[config.mk]
export PLATFORM = asap7
export DESIGN_NAME = mem_cal_seq
export DESIGN_NICKNAME = d
export VERILOG_FILES = /design/src/rtl/mem_cal_seq.sv
export SDC_FILE = /design/constraint.sdc
export NUM_CORES = 1
export LEC_CHECK = 0
export ABC_AREA = 0
export CAP_MARGIN = 5
export CORE_MARGIN = 2.5
export CORE_UTILIZATION = 56
export CORNER = WC
export CTS_CLUSTER_SIZE = 20
export DETAILED_ROUTE_END_ITERATION = 8
export DONT_BUFFER_PORTS = 1
export PLACE_DENSITY = 0.74
export SETUP_SLACK_MARGIN = 30.0
export SLEW_MARGIN = 40
export SYNTH_ARGS = -nofsm -noshare
export SYNTH_HDL_FRONTEND = slang
export SYNTH_SLANG_ARGS = --single-unit
[constraint.sdc]
# times in ps, capacitances in fF
create_clock -name clk -period 535 [get_ports clk]
set_input_delay 26.75 -clock clk [delete_from_list [all_inputs] [get_ports clk]]
set_output_delay 26.75 -clock clk [all_outputs]
set_load 1 [all_outputs]
[src/rtl/mem_cal_seq.sv]
// Power-up sequencer for the memory interfaces and the kernel clock domain.
// Order: POR settle, PLL lock, memory soft reset, calibration with retries, kernel reset, ready.
module mem_cal_seq #(
  parameter int NUM_MEM     = 6,
  parameter int POR_CYCLES  = 1024,
  parameter int RST_HOLD    = 64,
  parameter int CAL_TIMEOUT = 1048576,
  parameter int MAX_RETRY   = 3,
  parameter int KRST_HOLD   = 16,
  parameter int HB_BIT      = 24
) (
  input  logic               clk,
  input  logic               resetn,
  input  logic               npor,
  input  logic               kernel_pll_locked,
  input  logic [NUM_MEM-1:0] mem_pll_locked,
  input  logic [NUM_MEM-1:0] mem_cal_success,
  input  logic [NUM_MEM-1:0] mem_cal_fail,
  output logic [NUM_MEM-1:0] mem_soft_reset_n,
  output logic               kernel_reset_n,
  output logic               sys_ready,
  output logic               error,
  output logic [1:0]         retry_cnt,
  output logic [7:0]         leds
);

  localparam logic [2:0] ST_POR   = 3'd0;
  localparam logic [2:0] ST_PLL   = 3'd1;
  localparam logic [2:0] ST_MRST  = 3'd2;
  localparam logic [2:0] ST_CAL   = 3'd3;
  localparam logic [2:0] ST_KRST  = 3'd4;
  localparam logic [2:0] ST_READY = 3'd5;
  localparam logic [2:0] ST_FAIL  = 3'd6;

  localparam int SW    = 2 + 3 * NUM_MEM;
  localparam int MAX_A = (POR_CYCLES > RST_HOLD) ? POR_CYCLES : RST_HOLD;
  localparam int MAX_B = (CAL_TIMEOUT > KRST_HOLD) ? CAL_TIMEOUT : KRST_HOLD;
  localparam int CW    = $clog2(((MAX_A > MAX_B) ? MAX_A : MAX_B) + 1);

  logic [SW-1:0]      sync1_q, sync2_q;
  logic               npor_s, kpll_s, all_locked_s, cal_fail_s;
  logic [NUM_MEM-1:0] mem_pll_s, cal_ok_s, cal_bad_s;
  logic [2:0]         state_q, state_d;
  logic [CW-1:0]      cnt_q, cnt_d;
  logic [1:0]         retry_q, retry_d;
  logic [HB_BIT:0]    hb_q;
  logic               mem_on_d, ready_d, error_d;

  assign npor_s    = sync2_q[SW-1];
  assign kpll_s    = sync2_q[SW-2];
  assign mem_pll_s = sync2_q[3*NUM_MEM-1 -: NUM_MEM];
  assign cal_ok_s  = sync2_q[2*NUM_MEM-1 -: NUM_MEM];
  assign cal_bad_s = sync2_q[NUM_MEM-1:0];

  assign all_locked_s = kpll_s & (&mem_pll_s);
  // A timeout or a fail flag wins over a coincident success.
  assign cal_fail_s   = (|cal_bad_s) | (cnt_q == CW'(CAL_TIMEOUT - 1));

  // Next-state, shared phase counter and retry bookkeeping.
  always_comb begin
    state_d = state_q;
    cnt_d   = '0;
    retry_d = retry_q;
    if (!npor_s) begin
      state_d = ST_POR;
      retry_d = 2'd0;
    end else begin
      case (state_q)
        ST_POR: begin
          if (cnt_q == CW'(POR_CYCLES - 1)) state_d = ST_PLL;
          else                              cnt_d   = cnt_q + CW'(1);
        end
        ST_PLL: begin
          if (all_locked_s) state_d = ST_MRST;
          else              state_d = ST_PLL;
        end
        ST_MRST: begin
          if (cnt_q == CW'(RST_HOLD - 1)) state_d = ST_CAL;
          else                            cnt_d   = cnt_q + CW'(1);
        end
        ST_CAL: begin
          if (cal_fail_s) begin
            if (retry_q < 2'(MAX_RETRY)) begin
              retry_d = retry_q + 2'd1;
              state_d = ST_MRST;
            end else begin
              state_d = ST_FAIL;
            end
          end else if (&cal_ok_s) begin
            state_d = ST_KRST;
          end else begin
            cnt_d = cnt_q + CW'(1);
          end
        end
        ST_KRST: begin
          if (cnt_q == CW'(KRST_HOLD - 1)) state_d = ST_READY;
          else                             cnt_d   = cnt_q + CW'(1);
        end
        ST_READY: begin
          if (!all_locked_s) state_d = ST_PLL;
          else               state_d = ST_READY;
        end
        ST_FAIL:  state_d = ST_FAIL;
        default:  state_d = ST_POR;
      endcase
    end
  end

  assign mem_on_d = (state_d == ST_CAL) | (state_d == ST_KRST) | (state_d == ST_READY);
  assign ready_d  = (state_d == ST_READY);
  assign error_d  = (state_d == ST_FAIL);

  // Input synchronizers, FSM state and outputs all register on the same edge.
  always_ff @(posedge clk or negedge resetn) begin
    if (!resetn) begin
      sync1_q          <= '0;
      sync2_q          <= '0;
      state_q          <= ST_POR;
      cnt_q            <= '0;
      retry_q          <= 2'd0;
      hb_q             <= '0;
      mem_soft_reset_n <= '0;
      kernel_reset_n   <= 1'b0;
      sys_ready        <= 1'b0;
      error            <= 1'b0;
      retry_cnt        <= 2'd0;
      leds             <= 8'h00;
    end else begin
      sync1_q          <= {npor, kernel_pll_locked, mem_pll_locked, mem_cal_success, mem_cal_fail};
      sync2_q          <= sync1_q;
      state_q          <= state_d;
      cnt_q            <= cnt_d;
      retry_q          <= retry_d;
      hb_q             <= hb_q + {{HB_BIT{1'b0}}, 1'b1};
      mem_soft_reset_n <= mem_on_d ? '1 : '0;
      kernel_reset_n   <= ready_d;
      sys_ready        <= ready_d;
      error            <= error_d;
      retry_cnt        <= retry_d;
      leds             <= {hb_q[HB_BIT], error_d, ready_d, retry_d, state_d};
    end
  end

endmodule

==> results of run 1 <==
[cells by family after synthesis]
group	share of synthesized area (%)
compound gates	7.06
xor+xnor	5.94
buf+inv	5.89
flops	62.7
other cells	0.0761
simple gates	18.4
[sequential cells by signal, indices dropped and copies added (netlist names)]
register,flops
cnt_q,21
hb_q,25
leds,5
mem_soft_reset_n,1
retry_q,1
state_q,2
sync1_q,20
sync2_q,20
[worst max path at each step]
stage,startpoint,to,slack (ps),cells after the start
global placement,hb_q[4],hb_q[20],23,6
global route,hb_q[4],hb_q[20],10,6
CTS,hb_q[1],hb_q[20],24,6
floorplan,hb_q[1],hb_q[20],-22,8
finish,hb_q[4],hb_q[20],13,6
detailed placement,hb_q[4],hb_q[20],16,6
[layout make-up]
cell class	instances	area, um^2
well taps	72	2.10
clock inverters	7	0.977
repair buffers	152	12.1
inverters	36	1.57
multi-input cells	168	18.2
tie cells	95	4.16
flip-flops and latches	95	36.0
clock buffers	9	0.656
fillers	396	21.9
[tightest hold or removal path, stage by stage]
cell and delay (ps):
BUFx2 23, BUFx2 26, BUFx2 26, BUFx2 26, BUFx2 26
[through the flow]
step           total power [mW]  hold slack [ps]  TNS (ps)  setup WS (ps)
3_3_place_gp              0.125             3.43         0           23.0
4_1_cts                   0.218             5.13         0           24.1
5_1_grt                   0.230            0.287         0           9.90
6_report                  0.223             8.61         0           13.2
3_5_place_dp              0.125             3.35         0           15.7
2_1_floorplan             0.124            -1.50     -49.7          -21.5
[cells in the final DEF (no fill, tap or decap), types with 3 or more instances in the layout]
cell and instances:
NAND2x1 10, AND3x1 18, OR2x2 5, OA211x2 5, AND2x2 20, DFFASRHQNx1 95, INVx1 36, BUFx3 6
AO21x1 3, TIEHIx1 95, AND4x1 5, OA21x2 4, OAI21x1 16, OR4x2 3, OR4x1 9, BUFx2 149
XOR2x2 18, NOR2x1 7, OR3x1 23, AND5x1 3
[routing by layer]
layer | track usage, % | vias to the layer above
M1 | - | 1430
M2 | 11.7 | 2183
M3 | 12.9 | 264
M4 | 1.96 | 33
M5 | 1.99 | 0
M6 | 0 | 0
M7 | 0 | -
[power groups by stage]
stage / Combinational, mW / Sequential [mW] / Clock (mW)
after global placement: 0.00785 / 0.117 / 0
after CTS: 0.0216 / 0.113 / 0.0832
after floorplan: 0.00688 / 0.117 / 0
final: 0.0249 / 0.113 / 0.0843
after global routing: 0.0262 / 0.114 / 0.0897
after detailed placement: 0.00795 / 0.117 / 0
[timing repair]
item / CTS / global route
setup endpoints to repair: 14 / 19
setup buffers: 9 / 11
hold endpoints to repair: 115 / 9
cloned: 0 / 2
hold buffers: 104 / 2
pin swaps: 2 / 5
==> flow_summary.toml, run 1 <==
[cells_and_area]
fin_util_pct = 77.6
design_area_um2 = 75.8
instances_no_fill = 634
diodes = 0
drive_gt1_share_pct = 40.9
syn2layout_area_growth_pct = 31.9
fin_nets = 579

[synth]
syn_area_per_cell_um2 = 0.179
yosysUniqueCellTypes = 34
yosysWarningCount = 1
syn-cell-area_um2 = 57.4
yosysSeqAreaShare_pct = 62.7
ys_top_cells_by_area = "DFFASRHQNx1, XOR2x2, OR3x1"
synth_top_area_cell = "DFFASRHQNx1"
ys_ff_latch = 95
yosysMostFrequentCell = "DFFASRHQNx1"
ys_top_cells_by_count = "DFFASRHQNx1, INVx1, OR3x1"
yosysTopAreaCellShare_pct = 62.7
async_flop_share_pct = 100
synthCells = 321
synth_ff_type = "DFFASRHQNx1"

[detailed_routing]
drt-vias-per-instance = 6.17
drt_iter0_markers = 128
dr_wl_m4_um = 109
m3_length_um = 615
wire_per_inst_um = 1.78
remaining_drc_errors = 0
num_vias = 3910
drt-m2-wl_um = 359
maxUsedRoutingLayer = "M5"
first_pass_iters = 4
wirelength_mm = 1.13
route.antenna.remaining_nets = 0

[hold_path]
holdPathEnd = "sync1_q[19]"
min_from = "npor"
hold_class = "input pin to flop"
min_path_cells = 5

[power_and_ir_drop]
p_comb_share_pct = 11.2
clockPowerShare_pct = 37.9
p_int_mw = 0.146
seq_power_share_pct = 51.0
swShare_pct = 34.3
worst_ir_drop_vdd_v = 0.00148
powerDensity_mw_per_mm2 = 2940
leakagePower_nw = 759
p_sw_mw = 0.0764

[sta]
hold_viol = 0
tightest_slew_ps = 104
slew_headroom_pct = 67.5
final-max-slew-violation-count = 0
fmax_mhz = 1920
fin_skew_ps = 15.4
rsz0062_at_grt = "true"
fin_crit_ps = 522
min_period_over_period_pct = 97.5
finalSetupViolCount = 0

[setup_path]
critPathKind = "flop to flop"
crit_buf_inv = 0
end_kind = "flop"
start_kind = "flop"
arrival_ps = 602
worstPathMaxFanout = 5
cp.required_ps = 615
crit_family = "simple AND/OR/NAND/NOR gates"
cpPeakStageDelay_ps = 114
crit_slowest_cell = "DFFASRHQNx1"
cp_cell_sequence = "OR5x2 > OR5x1 > OR3x2 > OR2x6 > OR3x1 > XOR2x2"
r2r-end = "hb_q[20]"
r2r.worst_path.cells = 6
regToRegSetupSlack_ps = 13
timing.rr.start = "hb_q[4]"

[global_routing]
grt_pass1_wl_mm = 1.77
grt.total_usage_pct = 5.90
grt_max_degree = 96
grt.overflow.total = 0
first_global_vias = 3631

[placement]
numPortBuffers = 0
dp.cells = 488
placed_area_um2 = 63.6
dp_hpwl_um = 623
globalplace.congestion = 0.535

[clock_network]
clk_pin_slew_ps = 83
numCtsBuffers = 9
insertion_delay_ps = 108
clkSinkCount = 95
htree_levels = 3
cts-root-buf = "BUFx2"
clk_path_buf_depth = 2
cts_tree = "built"

[floorplan]
placementRows = 36
start_util_pct = 58.8
ios = 41
coreArea_um2 = 97.6
die-width_um = 15.1
die_h_um = 15.1
dieArea_um2 = 229

[flow_run]
cap_violations = 0

[status]
status = "finished, final reports clean"
(Power assumes the default switching activity.)
==> run 2, diff against run 1 <==
--- a/config.mk
+++ b/config.mk
@@ -5,15 +5,15 @@
 export SDC_FILE = /design/constraint.sdc
 export NUM_CORES = 1
 export LEC_CHECK = 0
-export ABC_AREA = 0
+export ABC_AREA = 1
 export CAP_MARGIN = 5
 export CORE_MARGIN = 2.5
-export CORE_UTILIZATION = 56
+export CORE_UTILIZATION = 57
 export CORNER = WC
 export CTS_CLUSTER_SIZE = 20
 export DETAILED_ROUTE_END_ITERATION = 8
 export DONT_BUFFER_PORTS = 1
-export PLACE_DENSITY = 0.74
+export PLACE_DENSITY = 0.75
 export SETUP_SLACK_MARGIN = 30.0
 export SLEW_MARGIN = 40
 export SYNTH_ARGS = -nofsm -noshare
==> run 2 against run 1 <==
Non-clock buffer count shrank 29; combinational power grew 2%; clock power grew 8.8%; cell area grew 5.5%; hold slack gained 0.69 ps; flip-flop and latch count is the same; sequential power is essentially flat; critical path type unchanged; critical endpoint is now cnt_q[18]; largest power group unchanged.
==> flow_summary.toml, run 2 <==
[sta]
min_period_over_period_pct = 91.3
slew_headroom_pct = 69.3
hold_viol = 0
finalSetupViolCount = 0
fmax_mhz = 2050
fin_ws_ps = 46.7
tightest_slew_ps = 98.3
fin_skew_ps = 14.8
rsz0062_at_grt = "false"
whs_ps = 9.30
final-max-slew-violation-count = 0
final.setup.tns_ps = 0
fin_crit_ps = 488

[global_routing]
grt_max_degree = 96
grt.total_usage_pct = 5.48
grt_pass1_wl_mm = 1.74
first_global_vias = 3666
grt.overflow.total = 0

[setup_path]
cp_cell_sequence = "NOR2x1 > NAND2x1 > NOR2x1 > NAND2x2 > OAI21x1 > NOR2x1 > AO21x1 > OAI21x1 > BUFx6f > NOR2x1"
crit_slowest_cell = "DFFASRHQNx1"
arrival_ps = 591
cpPeakStageDelay_ps = 131
end_kind = "flop"
start_kind = "flop"
cp.required_ps = 638
worstPathMaxFanout = 21
regToRegSetupSlack_ps = 47
r2r-end = "cnt_q[18]"
worst_path_most_repeated_cell = "NOR2x1"
critPathKind = "flop to flop"
r2r.worst_path.cells = 10
timing.rr.start = "cnt_q[10]"

[synth]
ys_top_cells_by_area = "DFFASRHQNx1, NOR2x1, XOR2x2"
ys_ff_latch = 95
yosysWarningCount = 1
yosysMostFrequentCell = "DFFASRHQNx1"
yosysSeqAreaShare_pct = 57.4
yosysTopAreaCellShare_pct = 57.4
syn-cell-area_um2 = 62.7
synth_top_area_cell = "DFFASRHQNx1"
yosysUniqueCellTypes = 29
synthCells = 386
ys_top_cells_by_count = "DFFASRHQNx1, INVx1, NOR2x1"
synth_ff_type = "DFFASRHQNx1"
async_flop_share_pct = 100
syn_area_per_cell_um2 = 0.163

[detailed_routing]
wire_per_inst_um = 1.57
remaining_drc_errors = 0
drt-vias-per-instance = 5.61
route.antenna.remaining_nets = 0
first_pass_iters = 4
wirelength_mm = 1.07
drt_iter0_markers = 64
num_vias = 3828

[cells_and_area]
layout_common_cells = "BUFx2, DFFASRHQNx1, TIEHIx1"
diodes = 0
largest_register_ff_count = 25
syn2layout_area_growth_pct = 27.4
mostFrequentLayoutCell = "BUFx2"
fin_util_pct = 74.7
top_regs = "hb_q: 25 flops, cnt_q: 21 flops"
drive_gt1_share_pct = 33.0
top_register = "hb_q"
fin_nets = 623
n_fill_cell = 490

[clock_network]
cts-root-buf = "BUFx2"
insertion_delay_ps = 109
clkSinkCount = 95
numCtsBuffers = 9
clk_path_buf_depth = 2
clk_pin_slew_ps = 83
htree_levels = 3
cts_tree = "built"

[hold_path]
holdPathEnd = "sync1_q[19]"
hold_class = "input pin to flop"
min_from = "npor"
min_path_cells = 5

[floorplan]
placementRows = 38
die_h_um = 15.5
coreArea_um2 = 107
dieArea_um2 = 240
start_util_pct = 58.7
ios = 41
die-width_um = 15.5

[placement]
dp_hpwl_um = 626
numPortBuffers = 0
place_ws_ps = 44.8
globalplace.congestion = 0.527

[status]
status = "finished, final reports clean"

[flow_run]
cap_violations = 0

[power_and_ir_drop]
leakagePower_nw = 770
powerDensity_mw_per_mm2 = 2890
worst_ir_drop_vdd_v = 0.00163
## run 2: area by class of cell
class	count	area (um^2)	share of cell area, %
Multi-Input combinational cell	206	22.5	28.1
Clock inverter	5	1.01	1.26
Tap cell	76	2.22	2.77
Clock buffer	11	1.04	1.30
Sequential cell	95	36.0	45.1
Inverter	71	3.16	3.96
Timing Repair Buffer	123	9.86	12.3
Tie cell	95	4.16	5.20
## run 2: cells by family after synthesis
kind of cell / share of synthesized area, %
compound gates: 5.51
buf+inv: 6.90
flops: 57.4
other cells: 0.0697
xor+xnor: 8.18
simple gates: 21.9
## run 2: through the flow
| stage | total power [mW] | std cells | instance area [um^2] |
|---|---|---|---|
| finish | 0.231 | 682 | 79.9 |
| global route | 0.239 | 682 | 79.9 |
| CTS | 0.228 | 667 | 78.1 |
| detailed placement | 0.126 | 546 | 68.2 |
| global placement | 0.126 | 546 | 68.2 |
| floorplan | 0.125 | 480 | 66.8 |
## run 2: critical path, delay by kind of cell, from the launching register on
kind	cells	cell delay [ps]
compound gates	3	106
flops	1	131
buf+inv	1	48
simple gates	6	191
## run 2: repair_timing
| item | in CTS | in global routing |
|---|---|---|
| setup endpoints to repair | 2 | 23 |
| hold endpoints to repair | 115 | 18 |
| setup buffers | 1 | 8 |
| hold buffers | 104 | 5 |
## run 2: worst max-delay path by stage
stage,to,start,cells past startpoint
after floorplan,mem_soft_reset_n[4],cnt_q[0],12
after global placement,cnt_q[15],cnt_q[0],10
after detailed placement,cnt_q[1],cnt_q[0],10
after CTS,cnt_q[10],cnt_q[1],10
after global routing,cnt_q[1],cnt_q[10],10
final,cnt_q[18],cnt_q[10],10
## run 2: per-layer routing
layer	vias to the layer above	routed length, um	track usage, %
M7	-	0	0
M6	0	0	0
M5	0	36	2.18
M4	27	83	1.60
M3	180	594	12.2
M2	2122	353	10.6
M1	1499	-	-
## run 2: power breakdown
group          total [mW]  switching [mW]  internal (mW)  leakage [nW]
registers           0.114         0.00175          0.112           203
clock network      0.0917          0.0607         0.0309          26.1
logic              0.0253          0.0130         0.0118           540
total               0.231          0.0755          0.154           770
==> run 3, diff against run 2 <==
--- a/config.mk
+++ b/config.mk
@@ -13,6 +13,7 @@
 export CTS_CLUSTER_SIZE = 20
 export DETAILED_ROUTE_END_ITERATION = 8
 export DONT_BUFFER_PORTS = 1
+export GPL_TIMING_DRIVEN = 0
 export PLACE_DENSITY = 0.75
 export SETUP_SLACK_MARGIN = 30.0
 export SLEW_MARGIN = 40
==> constraint.sdc (replaced) <==
# times in ps, capacitances in fF
create_clock -name clk -period 404 [get_ports clk]
set_input_delay 20.2 -clock clk [delete_from_list [all_inputs] [get_ports clk]]
set_output_delay 20.2 -clock clk [all_outputs]
set_load 1 [all_outputs]
==> run 3 against run 2 <==
Sequential share of layout area decreased by 3.1 points; worst setup slack got worse by 100 ps; the run now ends with negative setup slack unresolved; maximum frequency grew 6.4%; combinational power is 45% higher; non-clock buffer count grew 66; sequential power grew 32%; clock power grew 17%; flip-flop and latch count did not move; cell area increased by 7.5%.
==> flow_summary.toml, run 3 (same netlist as run 2, synthesis figures left out) <==
[floorplan]
coreArea_um2 = 107
die_h_um = 15.5
die-width_um = 15.5
dieArea_um2 = 240
placementRows = 38
start_util_pct = 58.7
ios = 41

[cells_and_area]
top_regs = "hb_q: 25 flops, cnt_q: 21 flops"
top_register = "hb_q"
largest_register_ff_count = 25
layout_common_cells = "BUFx2, DFFASRHQNx1, TIEHIx1"
syn2layout_area_growth_pct = 36.9
diodes = 0
drive_gt1_share_pct = 42.6
fin_nets = 689
instances_no_fill = 748
mostFrequentLayoutCell = "BUFx2"
design_area_um2 = 85.9

[setup_path]
crit_slowest_cell = "DFFASRHQNx1"
cp.required_ps = 509
end_kind = "flop"
start_kind = "flop"
arrival_ps = 564
worst_path_most_repeated_cell = "NOR2x1"
critPathKind = "flop to flop"
regToRegSetupSlack_ps = -55
cpPeakStageDelay_ps = 122
worstPathMaxFanout = 5
cp_cell_sequence = "NOR2x1 > NAND2x1 > NOR2x1 > NAND2x2 > OAI21x1 > NOR2x1 > AO21x1 > OAI21x1 > BUFx3 > NOR2x1"

[status]
violations = "negative setup slack"
status = "finished with violations"

[clock_network]
cts-root-buf = "BUFx2"
clk_path_buf_depth = 2
numCtsBuffers = 9
cts_tree = "built"
clk_pin_slew_ps = 70
htree_levels = 3
insertion_delay_ps = 108
clkSinkCount = 95

[detailed_routing]
drt-m2-wl_um = 359
wire_per_inst_um = 1.64
drt-vias-per-instance = 5.59
dr_wl_m4_um = 119
first_pass_iters = 4
remaining_drc_errors = 0
route.antenna.remaining_nets = 0
m3_length_um = 707
drt_iter0_markers = 121
num_vias = 4178
wirelength_mm = 1.22

[sta]
fmax_mhz = 2180
fin_crit_ps = 459
final-max-slew-violation-count = 0
finalSetupViolCount = 35
rsz0062_at_grt = "true"
hold_viol = 0
tightest_slew_ps = 97.6
fin_ws_ps = -54.9
slew_headroom_pct = 69.5
min_period_over_period_pct = 114
final.setup.tns_ps = -1323
fin_skew_ps = 13.4

[power_and_ir_drop]
leakagePower_nw = 920
worst_ir_drop_vdd_v = 0.00190
powerDensity_mw_per_mm2 = 3420
power_mw = 0.294

[global_routing]
grt_max_degree = 96
grt_pass1_wl_mm = 1.88
first_global_vias = 4036
grt.overflow.total = 0
grt.total_usage_pct = 5.90

[placement]
dp_hpwl_um = 647
numPortBuffers = 0
placed_area_um2 = 69.9
place_ws_ps = -76.0
globalplace.congestion = 0.535
dp.cells = 556

[hold_path]
hold_class = "input pin to flop"

[flow_run]
cap_violations = 0
run 3: worst paths after layout:
check / startpoint / end / cells after the start
worst max-delay path: cnt_q[11] / cnt_q[16] / 10
worst min register to register: sync1_q[6] / sync2_q[6] / 1
worst min-delay path: mem_pll_locked[0] / sync1_q[12] / 5
worst max register to register: cnt_q[11] / cnt_q[16] / 10
max in group asynchronous: resetn / hb_q[16] / 7
min in group asynchronous: resetn / cnt_q[3] / 6
run 3: per-layer routing:
layer	share of wire, %	up-vias	global-route usage [%]
M7	0	-	0
M6	0	0	0
M5	3.0	0	1.53
M4	9.7	30	2.74
M3	58	221	13.7
M2	29	2300	10.5
M1	-	1627	-
run 3: power by group:
part	leakage [nW]	internal (mW)	switching (mW)	total (mW)
clock	20.0	0.0313	0.0758	0.107
combinational	697	0.0174	0.0185	0.0366
sequential	203	0.148	0.00237	0.150
total	920	0.197	0.0967	0.294
run 3: timing repair:
item                                   4_1_cts  5_1_grt
cloned                                       1        0
endpoints found under the hold margin      115       26
setup buffers                               42       10
hold buffers                               104       17
setup endpoints to repair                   43       43
pin swaps                                   17        8
run 3: worst max-delay path, delay by kind of cell, from the launching register on:
family | cells | cell delay (ps)
buf+inv | 1 | 52
compound gates | 3 | 110
simple gates | 6 | 173
flops | 1 | 122
run 3: per-stage QoR:
step                      util (%)  hold WS [ps]
after floorplan                  -         -8.05
after global placement        65.4         -3.88
after detailed placement      65.4         -4.43
after CTS                     77.5          1.06
after global routing          80.3         0.489
final                         80.3          9.23
run 3: cell type report:
class | instances | area [um^2]
Buffer | 13 | 1.17
Inverter | 71 | 3.28
Timing Repair Buffer | 176 | 13.9
Tie cell | 95 | 4.16
Clock buffer | 10 | 0.831
Fill cell | 403 | 21.0
Sequential cell | 95 | 36.0
Tap cell | 76 | 2.22
Clock inverter | 6 | 0.729
Multi-Input combinational cell | 206 | 23.6
